<file path="src/rtl/cache_wb_pkg.sv">
// Shared FSM state type and derived-width helpers for the write-back cache.
package cache_wb_pkg;

    typedef enum logic [2:0] {
        IDLE,
        LOOKUP,
        WRITEBACK,
        FILL,
        RESPOND
    } state_t;

    function automatic int unsigned idx_w(input int unsigned sets);
        return $clog2(sets);
    endfunction

    function automatic int unsigned tag_w(input int unsigned aw, input int unsigned sets);
        return aw - $clog2(sets);
    endfunction

    function automatic int unsigned way_w(input int unsigned ways);
        return $clog2(ways);
    endfunction

endpackage

</file>
<file path="src/rtl/cache_wb_lru.sv">
// True-LRU age tracking per set: age 0 is youngest, WAYS-1 is the LRU way.
module cache_wb_lru
    import cache_wb_pkg::*;
#(
    parameter int unsigned SETS = 4,
    parameter int unsigned WAYS = 4
) (
    input  logic                          clk,
    input  logic                          rst,
    input  logic [idx_w(SETS)-1:0]        idx_i,
    input  logic [way_w(WAYS)-1:0]        way_i,
    input  logic                          upd_i,
    output logic [way_w(WAYS)-1:0]        lru_way_o
);

    localparam int unsigned WW = way_w(WAYS);

    logic [WW-1:0] age_q [SETS][WAYS];

    // Reset order makes way0 the oldest in every set.
    always_ff @(posedge clk or posedge rst) begin
        if (rst) begin
            for (int unsigned s = 0; s < SETS; s++) begin
                for (int unsigned w = 0; w < WAYS; w++) begin
                    age_q[s][w] <= WW'(WAYS - 1 - w);
                end
            end
        end else if (upd_i) begin
            for (int unsigned w = 0; w < WAYS; w++) begin
                if (WW'(w) == way_i) begin
                    age_q[idx_i][w] <= '0;
                end else if (age_q[idx_i][w] < age_q[idx_i][way_i]) begin
                    age_q[idx_i][w] <= age_q[idx_i][w] + 1'b1;
                end
            end
        end
    end

    always_comb begin
        lru_way_o = '0;
        for (int unsigned w = 0; w < WAYS; w++) begin
            if (age_q[idx_i][w] == WW'(WAYS - 1)) begin
                lru_way_o = WW'(w);
            end
        end
    end

endmodule

</file>
<file path="src/rtl/cache_wb_top.sv">
// Set-associative write-back, write-allocate cache with LRU replacement.
// Optional statistics counters are built when CACHE_STATS_EN is defined.
module cache_wb_top
    import cache_wb_pkg::*;
#(
    parameter int unsigned WIDTH      = 8,
    parameter int unsigned WAYS       = 4,
    parameter int unsigned TOTAL_SIZE = 16,
    parameter int unsigned RAM_DEPTH  = 256
`ifdef CACHE_STATS_EN
    ,
    parameter int unsigned STAT_W     = 16
`endif
) (
    input  logic                          clk,
    input  logic                          rst,
    input  logic                          re,
    input  logic                          we,
    input  logic [$clog2(RAM_DEPTH)-1:0]  addr,
    input  logic [WIDTH-1:0]              data_in,
    output logic                          ready,
    output logic                          done,
    output logic [WIDTH-1:0]              data_out,
    output logic [$clog2(RAM_DEPTH)-1:0]  RAM_addr,
    output logic [WIDTH-1:0]              RAM_data_out,
    output logic                          RAM_we,
    output logic                          RAM_re,
    input  logic [WIDTH-1:0]              RAM_data_in,
    input  logic                          RAM_ack
`ifdef CACHE_STATS_EN
    ,
    output logic [STAT_W-1:0]             hit_count,
    output logic [STAT_W-1:0]             miss_count,
    output logic [STAT_W-1:0]             wb_count
`endif
);

    localparam int unsigned SETS = TOTAL_SIZE / WAYS;
    localparam int unsigned AW   = $clog2(RAM_DEPTH);
    localparam int unsigned IW   = idx_w(SETS);
    localparam int unsigned TW   = tag_w(AW, SETS);
    localparam int unsigned WW   = way_w(WAYS);

    state_t state_q, state_d;

    logic [AW-1:0]    req_addr_q;
    logic [WIDTH-1:0] req_data_q;
    logic             req_we_q;

    logic [WAYS-1:0]  valid_q [SETS];
    logic [WAYS-1:0]  dirty_q [SETS];
    logic [TW-1:0]    tag_q   [SETS][WAYS];
    logic [WIDTH-1:0] data_q  [SETS][WAYS];

    logic [WW-1:0]    victim_q, victim_d;
    logic [WIDTH-1:0] data_out_q, data_out_d;
    logic             done_q;

    logic [IW-1:0]    idx;
    logic [TW-1:0]    rtag;
    logic             hit, inv_found;
    logic [WW-1:0]    hit_way, inv_way, lru_way;

    logic             lru_upd;
    logic [WW-1:0]    acc_way;
    logic             line_wr;
    logic [WW-1:0]    line_way;
    logic [WIDTH-1:0] line_dat;
    logic             line_dirty;
    logic             clr_dirty;

    assign idx  = req_addr_q[IW-1:0];
    assign rtag = req_addr_q[AW-1:IW];

    always_comb begin
        hit       = 1'b0;
        hit_way   = '0;
        inv_found = 1'b0;
        inv_way   = '0;
        for (int unsigned w = 0; w < WAYS; w++) begin
            if (!hit && valid_q[idx][w] && (tag_q[idx][w] == rtag)) begin
                hit     = 1'b1;
                hit_way = WW'(w);
            end
            if (!inv_found && !valid_q[idx][w]) begin
                inv_found = 1'b1;
                inv_way   = WW'(w);
            end
        end
    end

    cache_wb_lru #(
        .SETS (SETS),
        .WAYS (WAYS)
    ) u_lru (
        .clk       (clk),
        .rst       (rst),
        .idx_i     (idx),
        .way_i     (acc_way),
        .upd_i     (lru_upd),
        .lru_way_o (lru_way)
    );

    always_comb begin
        state_d    = state_q;
        victim_d   = victim_q;
        data_out_d = data_out_q;
        lru_upd    = 1'b0;
        acc_way    = victim_q;
        line_wr    = 1'b0;
        line_way   = victim_q;
        line_dat   = req_data_q;
        line_dirty = 1'b1;
        clr_dirty  = 1'b0;
        case (state_q)
            IDLE: begin
                if (re || we) state_d = LOOKUP;
            end
            LOOKUP: begin
                victim_d = inv_found ? inv_way : lru_way;
                if (hit) begin
                    lru_upd = 1'b1;
                    acc_way = hit_way;
                    if (req_we_q) begin
                        line_wr  = 1'b1;
                        line_way = hit_way;
                    end else begin
                        data_out_d = data_q[idx][hit_way];
                    end
                    state_d = RESPOND;
                end else if (valid_q[idx][victim_d] && dirty_q[idx][victim_d]) begin
                    state_d = WRITEBACK;
                end else if (!req_we_q) begin
                    state_d = FILL;
                end else begin
                    line_wr  = 1'b1;
                    line_way = victim_d;
                    lru_upd  = 1'b1;
                    acc_way  = victim_d;
                    state_d  = RESPOND;
                end
            end
            WRITEBACK: begin
                if (RAM_ack) begin
                    clr_dirty = 1'b1;
                    if (req_we_q) begin
                        line_wr = 1'b1;
                        lru_upd = 1'b1;
                        state_d = RESPOND;
                    end else begin
                        state_d = FILL;
                    end
                end
            end
            FILL: begin
                if (RAM_ack) begin
                    line_wr    = 1'b1;
                    line_dat   = RAM_data_in;
                    line_dirty = 1'b0;
                    lru_upd    = 1'b1;
                    data_out_d = RAM_data_in;
                    state_d    = RESPOND;
                end
            end
            RESPOND: state_d = IDLE;
            default: state_d = IDLE;
        endcase
    end

    always_ff @(posedge clk or posedge rst) begin
        if (rst) begin
            state_q    <= IDLE;
            victim_q   <= '0;
            data_out_q <= '0;
            done_q     <= 1'b0;
            req_addr_q <= '0;
            req_data_q <= '0;
            req_we_q   <= 1'b0;
        end else begin
            state_q    <= state_d;
            victim_q   <= victim_d;
            data_out_q <= data_out_d;
            done_q     <= (state_q == RESPOND);
            if (state_q == IDLE && (re || we)) begin
                req_addr_q <= addr;
                req_data_q <= data_in;
                req_we_q   <= we;
            end
        end
    end

    // A write allocate in the same cycle as a write-back ack must leave the line dirty.
    always_ff @(posedge clk or posedge rst) begin
        if (rst) begin
            for (int unsigned s = 0; s < SETS; s++) begin
                valid_q[s] <= '0;
                dirty_q[s] <= '0;
            end
        end else begin
            if (clr_dirty) dirty_q[idx][victim_q] <= 1'b0;
            if (line_wr) begin
                valid_q[idx][line_way] <= 1'b1;
                dirty_q[idx][line_way] <= line_dirty;
            end
        end
    end

    always_ff @(posedge clk) begin
        if (line_wr) begin
            data_q[idx][line_way] <= line_dat;
            tag_q[idx][line_way]  <= rtag;
        end
    end

    assign ready        = (state_q == IDLE);
    assign done         = done_q;
    assign data_out     = data_out_q;
    assign RAM_we       = (state_q == WRITEBACK);
    assign RAM_re       = (state_q == FILL);
    assign RAM_data_out = (state_q == WRITEBACK) ? data_q[idx][victim_q] : '0;

    always_comb begin
        RAM_addr = '0;
        if (state_q == WRITEBACK) RAM_addr = {tag_q[idx][victim_q], idx};
        else if (state_q == FILL) RAM_addr = req_addr_q;
    end

`ifdef CACHE_STATS_EN
    logic [STAT_W-1:0] hit_q, miss_q, wb_q;

    always_ff @(posedge clk or posedge rst) begin
        if (rst) begin
            hit_q  <= '0;
            miss_q <= '0;
            wb_q   <= '0;
        end else begin
            if (state_q == LOOKUP) begin
                if (hit) begin
                    if (hit_q != '1) hit_q <= hit_q + 1'b1;
                end else if (miss_q != '1) begin
                    miss_q <= miss_q + 1'b1;
                end
            end
            if (state_q == WRITEBACK && RAM_ack && wb_q != '1) wb_q <= wb_q + 1'b1;
        end
    end

    assign hit_count  = hit_q;
    assign miss_count = miss_q;
    assign wb_count   = wb_q;
`endif

endmodule
</file>
<file path="config.mk">
export PLATFORM = asap7
export DESIGN_NAME = cache_wb_top
export DESIGN_NICKNAME = d
export VERILOG_FILES = /design/src/rtl/cache_wb_pkg.sv /design/src/rtl/cache_wb_lru.sv /design/src/rtl/cache_wb_top.sv
export SDC_FILE = /design/constraint.sdc
export NUM_CORES = 1
export LEC_CHECK = 0
export BUFFER_PORTS_ARGS = -buffer_cell BUFx2_ASAP7_75t_R
export CAP_MARGIN = 30
export CORE_UTILIZATION = 41
export CORNER = BC
export CTS_BUF_LIST = BUFx8_ASAP7_75t_R
export DETAILED_ROUTE_END_ITERATION = 12
export GPL_TIMING_DRIVEN = 0
export PLACE_DENSITY_LB_ADDON = 0.3
export SLEW_MARGIN = 20
export SYNTH_ARGS = -nofsm -noshare
export SYNTH_HDL_FRONTEND = slang
export SYNTH_SLANG_ARGS = --single-unit
</file>
<file path="constraint.sdc">
# times in ps, capacitances in fF
create_clock -name clk -period 399 [get_ports clk]
set_clock_uncertainty 15 [all_clocks]
set_input_delay 39.9 -clock clk [delete_from_list [all_inputs] [get_ports clk]]
set_output_delay 39.9 -clock clk [all_outputs]
set_load 0.5 [all_outputs]
</file>
==> out/qor.txt, run 1 <==
M3 wire len = 3720 microns
Die Width = 27.1 microns
Hold Path Cell Cnt = 4
Routed M4 length = 1230 microns
Die Area = 735 sq um
Post-Synthesis Cell Area = 258 sq um
DRT iter0 DRCs = 465
Design Power = 9240 uW
Seq/Total Area, Yosys = 0.392
Synth cell types = 44
Slew Limit Fails = 0
Syn Area/Cell = 0.128 sq um
ANT nets after route = 0
GRT Overall Usage = 0.124
Number of global-route vias before repair = 17.9k
Crit start category = register
Slew headroom = 0.760
Unrepaired setup endpoints after global routing = true
Worst R2R Path Depth = 17
Share of the synthesized area in the top cell type = 0.253
Drt wl/cell = 3.10 microns
Seq cells post-synth = 319
Core area = 622 sq um
CTS sink cnt = 319
Peak per-stage delay on the critical path = 50 ps
Total gr overflow = 0
Largest net degree at the start of global routing = 42
Initial core utilization = 0.415
Reg2reg start = req_addr_q[1]
Total detailed-routing wirelength = 7920 microns
Via count = 21.1k
Worst-skew pair later-pin latency = 66 ps
Total number of yosys warnings = 1
Tcrit/Tclk final = 1.16
R2R Setup Slk = -62 ps
Pwr Density = 30800 nW/um^2
Failing checks = setup timing
TritonCTS Buffers = 39
Layout area overhead = 16.1%
Wire length of the first global-routing pass = 11000 microns
Ant diodes = 0
Setup WS post-layout = -62.1 ps
I/O pin total = 57
Post-synth top flop = DFFHQNx1
Crit path time final = 461 ps
Final setup viols = 305
Cell Chain, Critical Path = BUFx2 > BUFx3 > OA211x2 > AO21x2 > INVx2 > OR5x1 > BUFx3 > AND4x2 > AO32x1 > BUFx6f > BUFx3 > NOR3x1 > OR3x1 > AO21x1 > MAJx3 > AOI211x1 > AO32x1
Leading area contributor after synthesis = DFFHQNx1
Maximum achievable frequency = 2170 MHz
NumNets Final = 2368
Clock root buffer = BUFx8
Worst slew pin tran = 76.9 ps
Bufs on Longest Clock Path = 3
Core Rows = 92
Vias per inst = 8.28
Final hold violations = 0
Slowest cell on the critical path = DFFASRHQNx1
Die H = 27.1 microns
Required @ worst endpoint = 434 ps
CP most frequent cell = BUFx3
CTS tree = built
Critical path data arrival time = 496 ps
Sum Neg Setup Slack = -13858 ps
Setup CP Type = register to register
GP Congestion = 0.631
H-tree levels = 2
DP Area = 276 sq um
Post-layout instance area = 300 sq um
Layout cell share with drive strength beyond 1 = 0.419
Status = finished with violations
DRC errors left = 0
Crit-path max FO = 10
Mapped Cells = 2020
M2 Wirelength = 2800 microns
Hold path start = RAM_data_in[2]
Peak VDD IR = 9.16 mV
Reg clk slew, reported paths = 11 ps
P_leak = 0.195 uW
Critical Path Source = req_addr_q[1]
Synth area leaders = DFFHQNx1 25%, DFFASRHQNx1 14%, NAND2x1 13%, OA21x2 12%, OA211x2 6.6%
Max-cap viol count = 0
DP HPWL = 5690 microns
Ys async rst share = 0.298
Port bufs = 55
TritonRoute pass-1 iters = 4
CP Capture Type = register
Min-Delay Path Class = input port to register
==> repair_timing <==
item / in CTS / in global routing
gates resized for setup: 68 / 47
cloned: 5 / 8
setup endpoints to repair: 305 / 305
setup buffers: 30 / 17
hold buffers: 69 / 0
hold endpoints to repair: 69 / 0
pin swaps: 28 / 30
==> flip-flops by register name (all words and copies together), names as in the netlist <==
| name | cells |
|---|---|
| valid_q | 16 |
| u_lru.age_q | 32 |
| state_q | 3 |
| req_data_q | 8 |
| req_addr_q | 8 |
| data_q | 128 |
| dirty_q | 16 |
| tag_q | 96 |
| done | 1 |
| victim_q | 2 |
| data_out | 8 |
| req_we_q | 1 |
==> critical path: cells and delay by family (launching register included) <==
kind | cells | cell delay [ps]
AO/OA/AOI/OAI | 6 | 144
buffers and inverters | 6 | 109
AND/OR/NAND/NOR | 4 | 90
flip-flops | 1 | 50
adder cells (fa/ha/maj) | 1 | 27
==> cell usage in the layout, fill, tap and decap left out, drive strengths merged, types with 5 or more instances in the layout <==
master and instances:
TIEHI 95, OR3 65, MAJ 6, OAI21 46
OR4 11, DFFHQN 224, AND5 5, AO211 6
OA21 309, INV 192, NOR3 10, OR5 5
OR2 42, AO32 16, AND2 38, NOR2 50
BUF 386, DFFASRHQN 95, AOI211 11, AO21 136
XNOR2 14, AOI21 14, OAI22 6, AND3 23
NAND2 392, OA211 146
==> path summary, 6_finish.rpt <==
check	endpoint
max reg2reg	u_lru.age_q[25]
max in group asynchronous	u_lru.age_q[22]
min in group asynchronous	data_out[7]
min	data_out[2]
min reg2reg	u_lru.age_q[15]
max	u_lru.age_q[25]
==> per-stage QoR <==
| step | instances | utilization | hold WS [ps] | setup slack, ps |
|---|---|---|---|---|
| 6_report | 2552 | 0.482 | 4.87 | -62.1 |
| 5_1_grt | 2552 | 0.482 | 1.03 | -65.8 |
| 4_1_cts | 2527 | 0.475 | 0.455 | -54.4 |
| 3_5_place_dp | 2355 | 0.443 | 21.8 | -95.7 |
| 3_3_place_gp | 2353 | 0.442 | 22.1 | -95.0 |
| 2_1_floorplan | 2114 | - | 20.5 | -37.3 |
==> final cells by class <==
| class | instances | area, sq um |
|---|---|---|
| Buffer | 154 | 16.9 |
| Clock buffer | 48 | 8.40 |
| Clock inverter | 22 | 1.17 |
| Fill cell | 3055 | 322 |
| Inverter | 170 | 7.54 |
| Multi-Input combinational cell | 1376 | 140 |
| Sequential cell | 319 | 101 |
| Tap cell | 184 | 5.37 |
| Tie cell | 95 | 4.16 |
| Timing Repair Buffer | 184 | 15.3 |
==> kinds of logic after synthesis <==
family,after synthesis,synth area share
XOR/XNOR,14,0.00869
flip-flops,319,0.392
other,1,0.000169
adder cells (fa/ha/maj),4,0.00209
AO/OA/AOI/OAI,708,0.295
buffers and inverters,326,0.0759
AND/OR/NAND/NOR,648,0.226
==> per-layer routing <==
| layer | GRT usage | up-vias | share of wire |
|---|---|---|---|
| M6 | 0 | 0 | 0.00038 |
| M2 | 0.299 | 11800 | 0.35 |
| M7 | 0 | - | 0 |
| M4 | 0.0415 | 180 | 0.16 |
| M3 | 0.245 | 1764 | 0.47 |
| M5 | 0.0211 | 2 | 0.020 |
| M1 | - | 7405 | - |
==> synth_stat cells (all sizes together), types with 11 or more instances <==
| library cell | n |
|---|---|
| BUF | 156 |
| OA21 | 309 |
| OAI21 | 46 |
| DFFHQN | 224 |
| AO21 | 136 |
| OR2 | 42 |
| AOI21 | 14 |
| OR3 | 65 |
| AOI211 | 11 |
| INV | 170 |
| NOR2 | 50 |
| AND2 | 38 |
| XNOR2 | 14 |
| OA211 | 146 |
| DFFASRHQN | 95 |
| OR4 | 11 |
| NAND2 | 392 |
| AND3 | 23 |
| AO32 | 16 |
==> power by group <==
group	switching, uW	total [uW]	internal (uW)
logic	2900	5690	2790
clock network	458	1010	557
registers	401	2540	2140
(Power assumes the default switching activity.)
==> run 2, diff against run 1 <==
Settings changed: SYNTH_HIERARCHICAL set to 1, SYNTH_MINIMUM_KEEP_SIZE set to 0.
Clock period 399 ps to 510 ps, I/O delays scaled along.
==> out/qor.txt, run 2 <==
WP buf/inv = 7
Post-layout util = 0.474
Top layer in use = M6
Clock root buffer = BUFx8
Setup CP Type = register to register
Die H = 28.6 microns
Synth area leaders = DFFHQNx1 23%, DFFASRHQNx1 12%, OA21x2 8.0%, OA211x2 5.9%, NAND2x1 4.8%
Syn Area/Cell = 0.131 sq um
Slowest cell on the critical path = DFFASRHQNx1
Post-synthesis compound-gate area fraction = 0.350
Largest net degree at the start of global routing = 25
Synth cell types = 47
Total detailed-routing wirelength = 8710 microns
Peak VDD IR = 7.83 mV
Top Registers = data_q (128), tag_q (96), u_lru/age_q (32)
GRT Overall Usage = 0.121
Most common cell after layout, fill and taps aside = BUFx2
Drt wl/cell = 3.11 microns
Number of global-route vias before repair = 20.4k
M3 wire len = 4400 microns
Final hold violations = 0
Most frequent cells in the layout = 232 x BUFx2, 230 x INVx1, 226 x OA21x2, 224 x DFFHQNx1, 155 x NAND2x1
Slew headroom = 0.686
Top reg by flops = data_q
Min-Delay Path Class = input port to register
Top cells by count, synth = 226 x OA21x2, 224 x DFFHQNx1, 214 x INVx1
Xor/xnor share of the synthesized area = 0.00887
Post-synth top flop = DFFHQNx1
Core area = 702 sq um
Bufs on Longest Clock Path = 3
Pwr Density = 23600 nW/um^2
Final setup viols = 32
Adder-cell area share of the yosys netlist = 0.00136
TritonCTS Buffers = 41
GP Congestion = 0.638
Die Width = 28.6 microns
Most common cell in the netlist = OA21x2
Peak per-stage delay on the critical path = 45 ps
Share of the synthesized area in the top cell type = 0.226
Required @ worst endpoint = 545 ps
Core Rows = 98
Seq/Total Area, Yosys = 0.350
Largest family of logic cells by synthesized area = compound AO/OA/AOI/OAI gates
DRT iter0 DRCs = 589
Vias per inst = 8.50
Seq cells post-synth = 319
DP HPWL = 6300 microns
Worst-skew pair later-pin latency = 68 ps
Unrepaired setup endpoints after global routing = true
Leading area contributor after synthesis = DFFHQNx1
Crit path max-delay family = compound AO/OA/AOI/OAI gates
TritonRoute pass-1 iters = 7
Wire length of the first global-routing pass = 12300 microns
Via count = 23.8k
Maximum achievable frequency = 1780 MHz
CTS tree = built
Status = finished with violations
Max-cap viol count = 0
CP Capture Type = register
P_leak = 0.209 uW
Layout cell share with drive strength beyond 1 = 0.423
Slew Limit Fails = 0
ANT nets after route = 0
Routed M4 length = 1060 microns
Max FFs per register = 128
CTS sink cnt = 319
Reg clk slew, reported paths = 11 ps
Initial core utilization = 0.413
Crit start category = register
DRC errors left = 0
H-tree levels = 2
Crit path time final = 561 ps
Setup WS post-layout = -50.8 ps
Simple-gate area share of the yosys netlist = 0.198
Tcrit/Tclk final = 1.10
Crit-path max FO = 8
Hold_ws = 6.41 ps
Ys async rst share = 0.298
Total gr overflow = 0
Pre-CTS setup slack = -120 ps
Worst slew pin tran = 101 ps
Port bufs = 55
I/O pin total = 57
Failing checks = setup timing
Post-Synthesis Cell Area = 289 sq um
Layout area overhead = 14.8%
Total number of yosys warnings = 33
Critical path data arrival time = 596 ps
M2 Wirelength = 2970 microns
Ant diodes = 0
NumNets Final = 2552
Die Area = 816 sq um
Mapped Cells = 2205
-- run 2: cell types whose count changed in the layout (fill, tap and decap cells not counted), moves of 49 or more --
cell     change
OA31x2      +58
OA21x2      -83
NAND2x1    -229
OR4x1       +57
AOI21x1     +81
INVx1       +49
OR3x1       +61
-- run 2: logic make-up (layout without fill, tap and decap cells) --
family	Yosys count	in the layout
flip-flops	319	319
AND/OR/NAND/NOR	611	613
AO/OA/AOI/OAI	832	832
XOR/XNOR	16	16
other	2	95
buffers and inverters	422	676
adder cells (fa/ha/maj)	3	3
-- run 2: what timing repair did --
item	4_1_cts	5_1_grt
hold endpoints to repair	48	0
hold buffers	49	0
gates resized for setup	44	86
setup buffers	31	35
pin swaps	39	59
cloned	3	11
setup endpoints to repair	288	245
-- run 2: cell type report --
class                           count  area [sq um]
Clock inverter                     25          1.28
Inverter                          217          9.78
Timing Repair Buffer              185          16.9
Tie cell                           95          4.16
Sequential cell                   319           101
Clock buffer                       49          8.57
Fill cell                        3431           369
Tap cell                          246          7.17
Buffer                            200          19.6
Multi-Input combinational cell   1464           163
-- run 2: final timing paths --
kind                                    to           from  slack [ps]  cells past startpoint
min                          req_addr_q[2]        addr[2]           6                      4
max                        u_lru/age_q[16]  req_addr_q[0]         -51                     25
max reg2reg                u_lru/age_q[16]  req_addr_q[0]         -51                     25
min in group asynchronous      valid_q[13]            rst           7                      4
min reg2reg                  data_q[1][14]  data_q[1][14]          21                      1
max in group asynchronous    req_data_q[7]            rst         379                      6
-- run 2: per-layer routing --
metal  global-route usage  vias up
M1                      -     8355
M7                      0        -
M6                      0        0
M5                 0.0255        4
M3                  0.256     1953
M2                  0.276    13200
M4                 0.0294      247
-- run 2: worst reg2reg max path: stages, from the launching register on --
cell         delay, ps
DFFASRHQNx1         45
INVx2               10
BUFx6f              15
BUFx12f             15
BUFx12f             21
BUFx12f             15
OA211x2             24
OR2x6               22
NAND2x2             11
OAI21x1             17
AOI211x1            25
AOI22x1             16
OR5x1               37
OA31x2              23
NAND2x2             13
AO21x2              19
AO22x2              22
BUFx6f              18
AND2x4              17
OA211x2             21
NOR2x1              10
AO21x2              27
BUFx3               18
NAND2x2             18
MAJx2               28
AO32x1              21
-- run 2: per-stage QoR --
stage	total power [uW]	cell area [sq um]	instances	setup TNS, ps
finish	7830	332	2800	-1443
global route	8010	332	2800	-1891
detailed placement	6620	307	2603	-15725
global placement	6590	306	2599	-15640
floorplan	5900	295	2298	-1053
CTS	7590	325	2757	-1394
-- run 2: power by group --
part / switching (uW) / internal (uW)
clock network: 372 / 445
logic: 2830 / 2320
registers: 241 / 1620
==> run 3, diff against run 2 <==
Settings changed: ABC_AREA set to 1.
==> out/qor.txt, run 3 <==
Worst slew pin tran = 82.0 ps
Drt wl/cell = 2.87 microns
Critical path data arrival time = 580 ps
Hold_ws = 4.79 ps
Routed M4 length = 822 microns
Crit path max-delay family = buffers and inverters
CTS sink cnt = 319
Pwr Density = 21500 nW/um^2
H-tree levels = 2
Seq/Total Area, Yosys = 0.325
GRT Overall Usage = 0.118
Reg2reg start = req_addr_q[0]
Layout cell share with drive strength beyond 1 = 0.219
Via count = 23.4k
Slowest cell on the critical path = DFFASRHQNx1
Max-cap viol count = 0
TritonRoute pass-1 iters = 4
GP Congestion = 0.606
Setup WS post-layout = -34.1 ps
Crit-path max FO = 7
Crit start category = register
Post-Synthesis Cell Area = 312 sq um
Max FFs per register = 128
Initial core utilization = 0.416
Dpl cells = 2836
Maximum achievable frequency = 1840 MHz
Pre-CTS setup slack = -126 ps
Critical Path Source = req_addr_q[0]
NumNets Final = 2777
CTS tree = built
Unrepaired setup endpoints after global routing = true
Largest net degree at the start of global routing = 29
Wire length of the first global-routing pass = 12600 microns
Ant diodes = 0
Vias per inst = 7.71
Required @ worst endpoint = 545 ps
Setup CP Type = register to register
Core Rows = 101
Ys async rst share = 0.298
Slew headroom = 0.744
Port bufs = 56
Reg clk slew, reported paths = 12 ps
P_leak = 0.210 uW
Tcrit/Tclk final = 1.07
Total gr overflow = 0
Share of the synthesized area in the top cell type = 0.209
Mapped Cells = 2430
Peak VDD IR = 9.00 mV
Total number of yosys warnings = 33
Crit path time final = 544 ps
TritonCTS Buffers = 40
Number of global-route vias before repair = 20.8k
Most common cell after layout, fill and taps aside = OAI21x1
M2 Wirelength = 3220 microns
Layout area overhead = 13.0%
Post-synth top flop = DFFHQNx1
Worst-skew pair later-pin latency = 67 ps
Sum Neg Setup Slack = -974 ps
Final hold violations = 0
Top reg by flops = data_q
Slew Limit Fails = 0
Synth cell types = 42
WP buf/inv = 13
CP most frequent cell = AOI21x1
Failing checks = setup timing
Leading area contributor after synthesis = DFFHQNx1
Final setup viols = 32
Core area = 751 sq um
Status = finished with violations
Bufs on Longest Clock Path = 3
Die Width = 29.6 microns
Synth area leaders = DFFHQNx1 21%, OAI21x1 17%, DFFASRHQNx1 12%, NAND2x1 9.1%, NAND3x1 8.3%
Top Registers = data_q (128), tag_q (96), u_lru/age_q (32)
Most common cell in the netlist = OAI21x1
Seq cells post-synth = 319
Die H = 29.6 microns
Fin cells = 3029
DP HPWL = 6470 microns
ANT nets after route = 0
Most frequent cells in the layout = 465 x OAI21x1, 371 x INVx1, 315 x NAND2x1, 224 x DFFHQNx1, 222 x BUFx2
M3 wire len = 4430 microns
DRT iter0 DRCs = 429
Peak per-stage delay on the critical path = 44 ps
Post-layout util = 0.470
Total detailed-routing wirelength = 8690 microns
Clock root buffer = BUFx8
I/O pin total = 57
CP Capture Type = register
Min-Delay Path Class = input port to asynchronous set/reset pin
Top cells by count, synth = 465 x OAI21x1, 366 x INVx1, 326 x NAND2x1
Syn Area/Cell = 0.128 sq um
DRC errors left = 0
Die Area = 876 sq um
==> run 3: cell families after synthesis <==
kind of cell | after synthesis | share of synthesized area
AO/OA/AOI/OAI | 816 | 0.309
XOR/XNOR | 16 | 0.00822
buffers and inverters | 571 | 0.113
flip-flops | 319 | 0.325
other | 2 | 0.000280
AND/OR/NAND/NOR | 706 | 0.245
==> run 3: power breakdown <==
part	internal, uW	total [uW]	switching [uW]	leakage (uW)
registers	1570	1740	171	0.0473
clock network	420	793	373	0.00770
logic	1710	5060	3350	0.155
total	3700	7590	3890	0.210
==> run 3: timing repair <==
item	4_1_cts	5_1_grt
hold endpoints to repair	42	0
cloned	1	1
setup endpoints to repair	278	244
gates resized for setup	35	12
setup buffers	48	29
pin swaps	33	33
hold buffers	46	0
==> run 3: through the flow <==
step | cell area [sq um] | power (uW)
after floorplan | 317 | 5720
after global placement | 329 | 6370
after detailed placement | 330 | 6410
after CTS | 349 | 7460
after global routing | 353 | 7800
final | 353 | 7590
==> run 3: final cells by class <==
cell class	count	area, sq um
sequential	319	101
clock inverter	24	1.55
timing repair buffer	184	16.3
tie	95	4.16
multi-input combinational	1538	178
fill	3781	398
buffer	182	18.3
tap	253	7.38
inverter	388	17.8
clock buffer	46	8.05
==> run 3: path summary, 6_finish.rpt <==
check / depth (start not counted) / slack, ps / to
setup reg to reg: 33 / -34 / u_lru/age_q[5]
hold reg to reg: 1 / 24 / valid_q[9]
min in group clk: 3 / 5 / data_out[7]
setup / recovery: 33 / -34 / u_lru/age_q[5]
hold / removal: 4 / 5 / state_q[2]
max in group asynchronous: 6 / 399 / valid_q[6]
==> run 3: tightest hold or removal path, stage by stage <==
cell,delay (ps)
BUFx2,10
BUFx2,12
BUFx2,14
INVx2,20
==> run 3: metal layers <==
layer / global-route usage / part of all wire / up-vias
M7: 0 / 0 / -
M6: 0 / 0.00081 / 0
M5: 0.0226 / 0.024 / 4
M4: 0.0231 / 0.095 / 158
M3: 0.253 / 0.51 / 1438
M2: 0.275 / 0.37 / 13300
M1: - / - / 8480
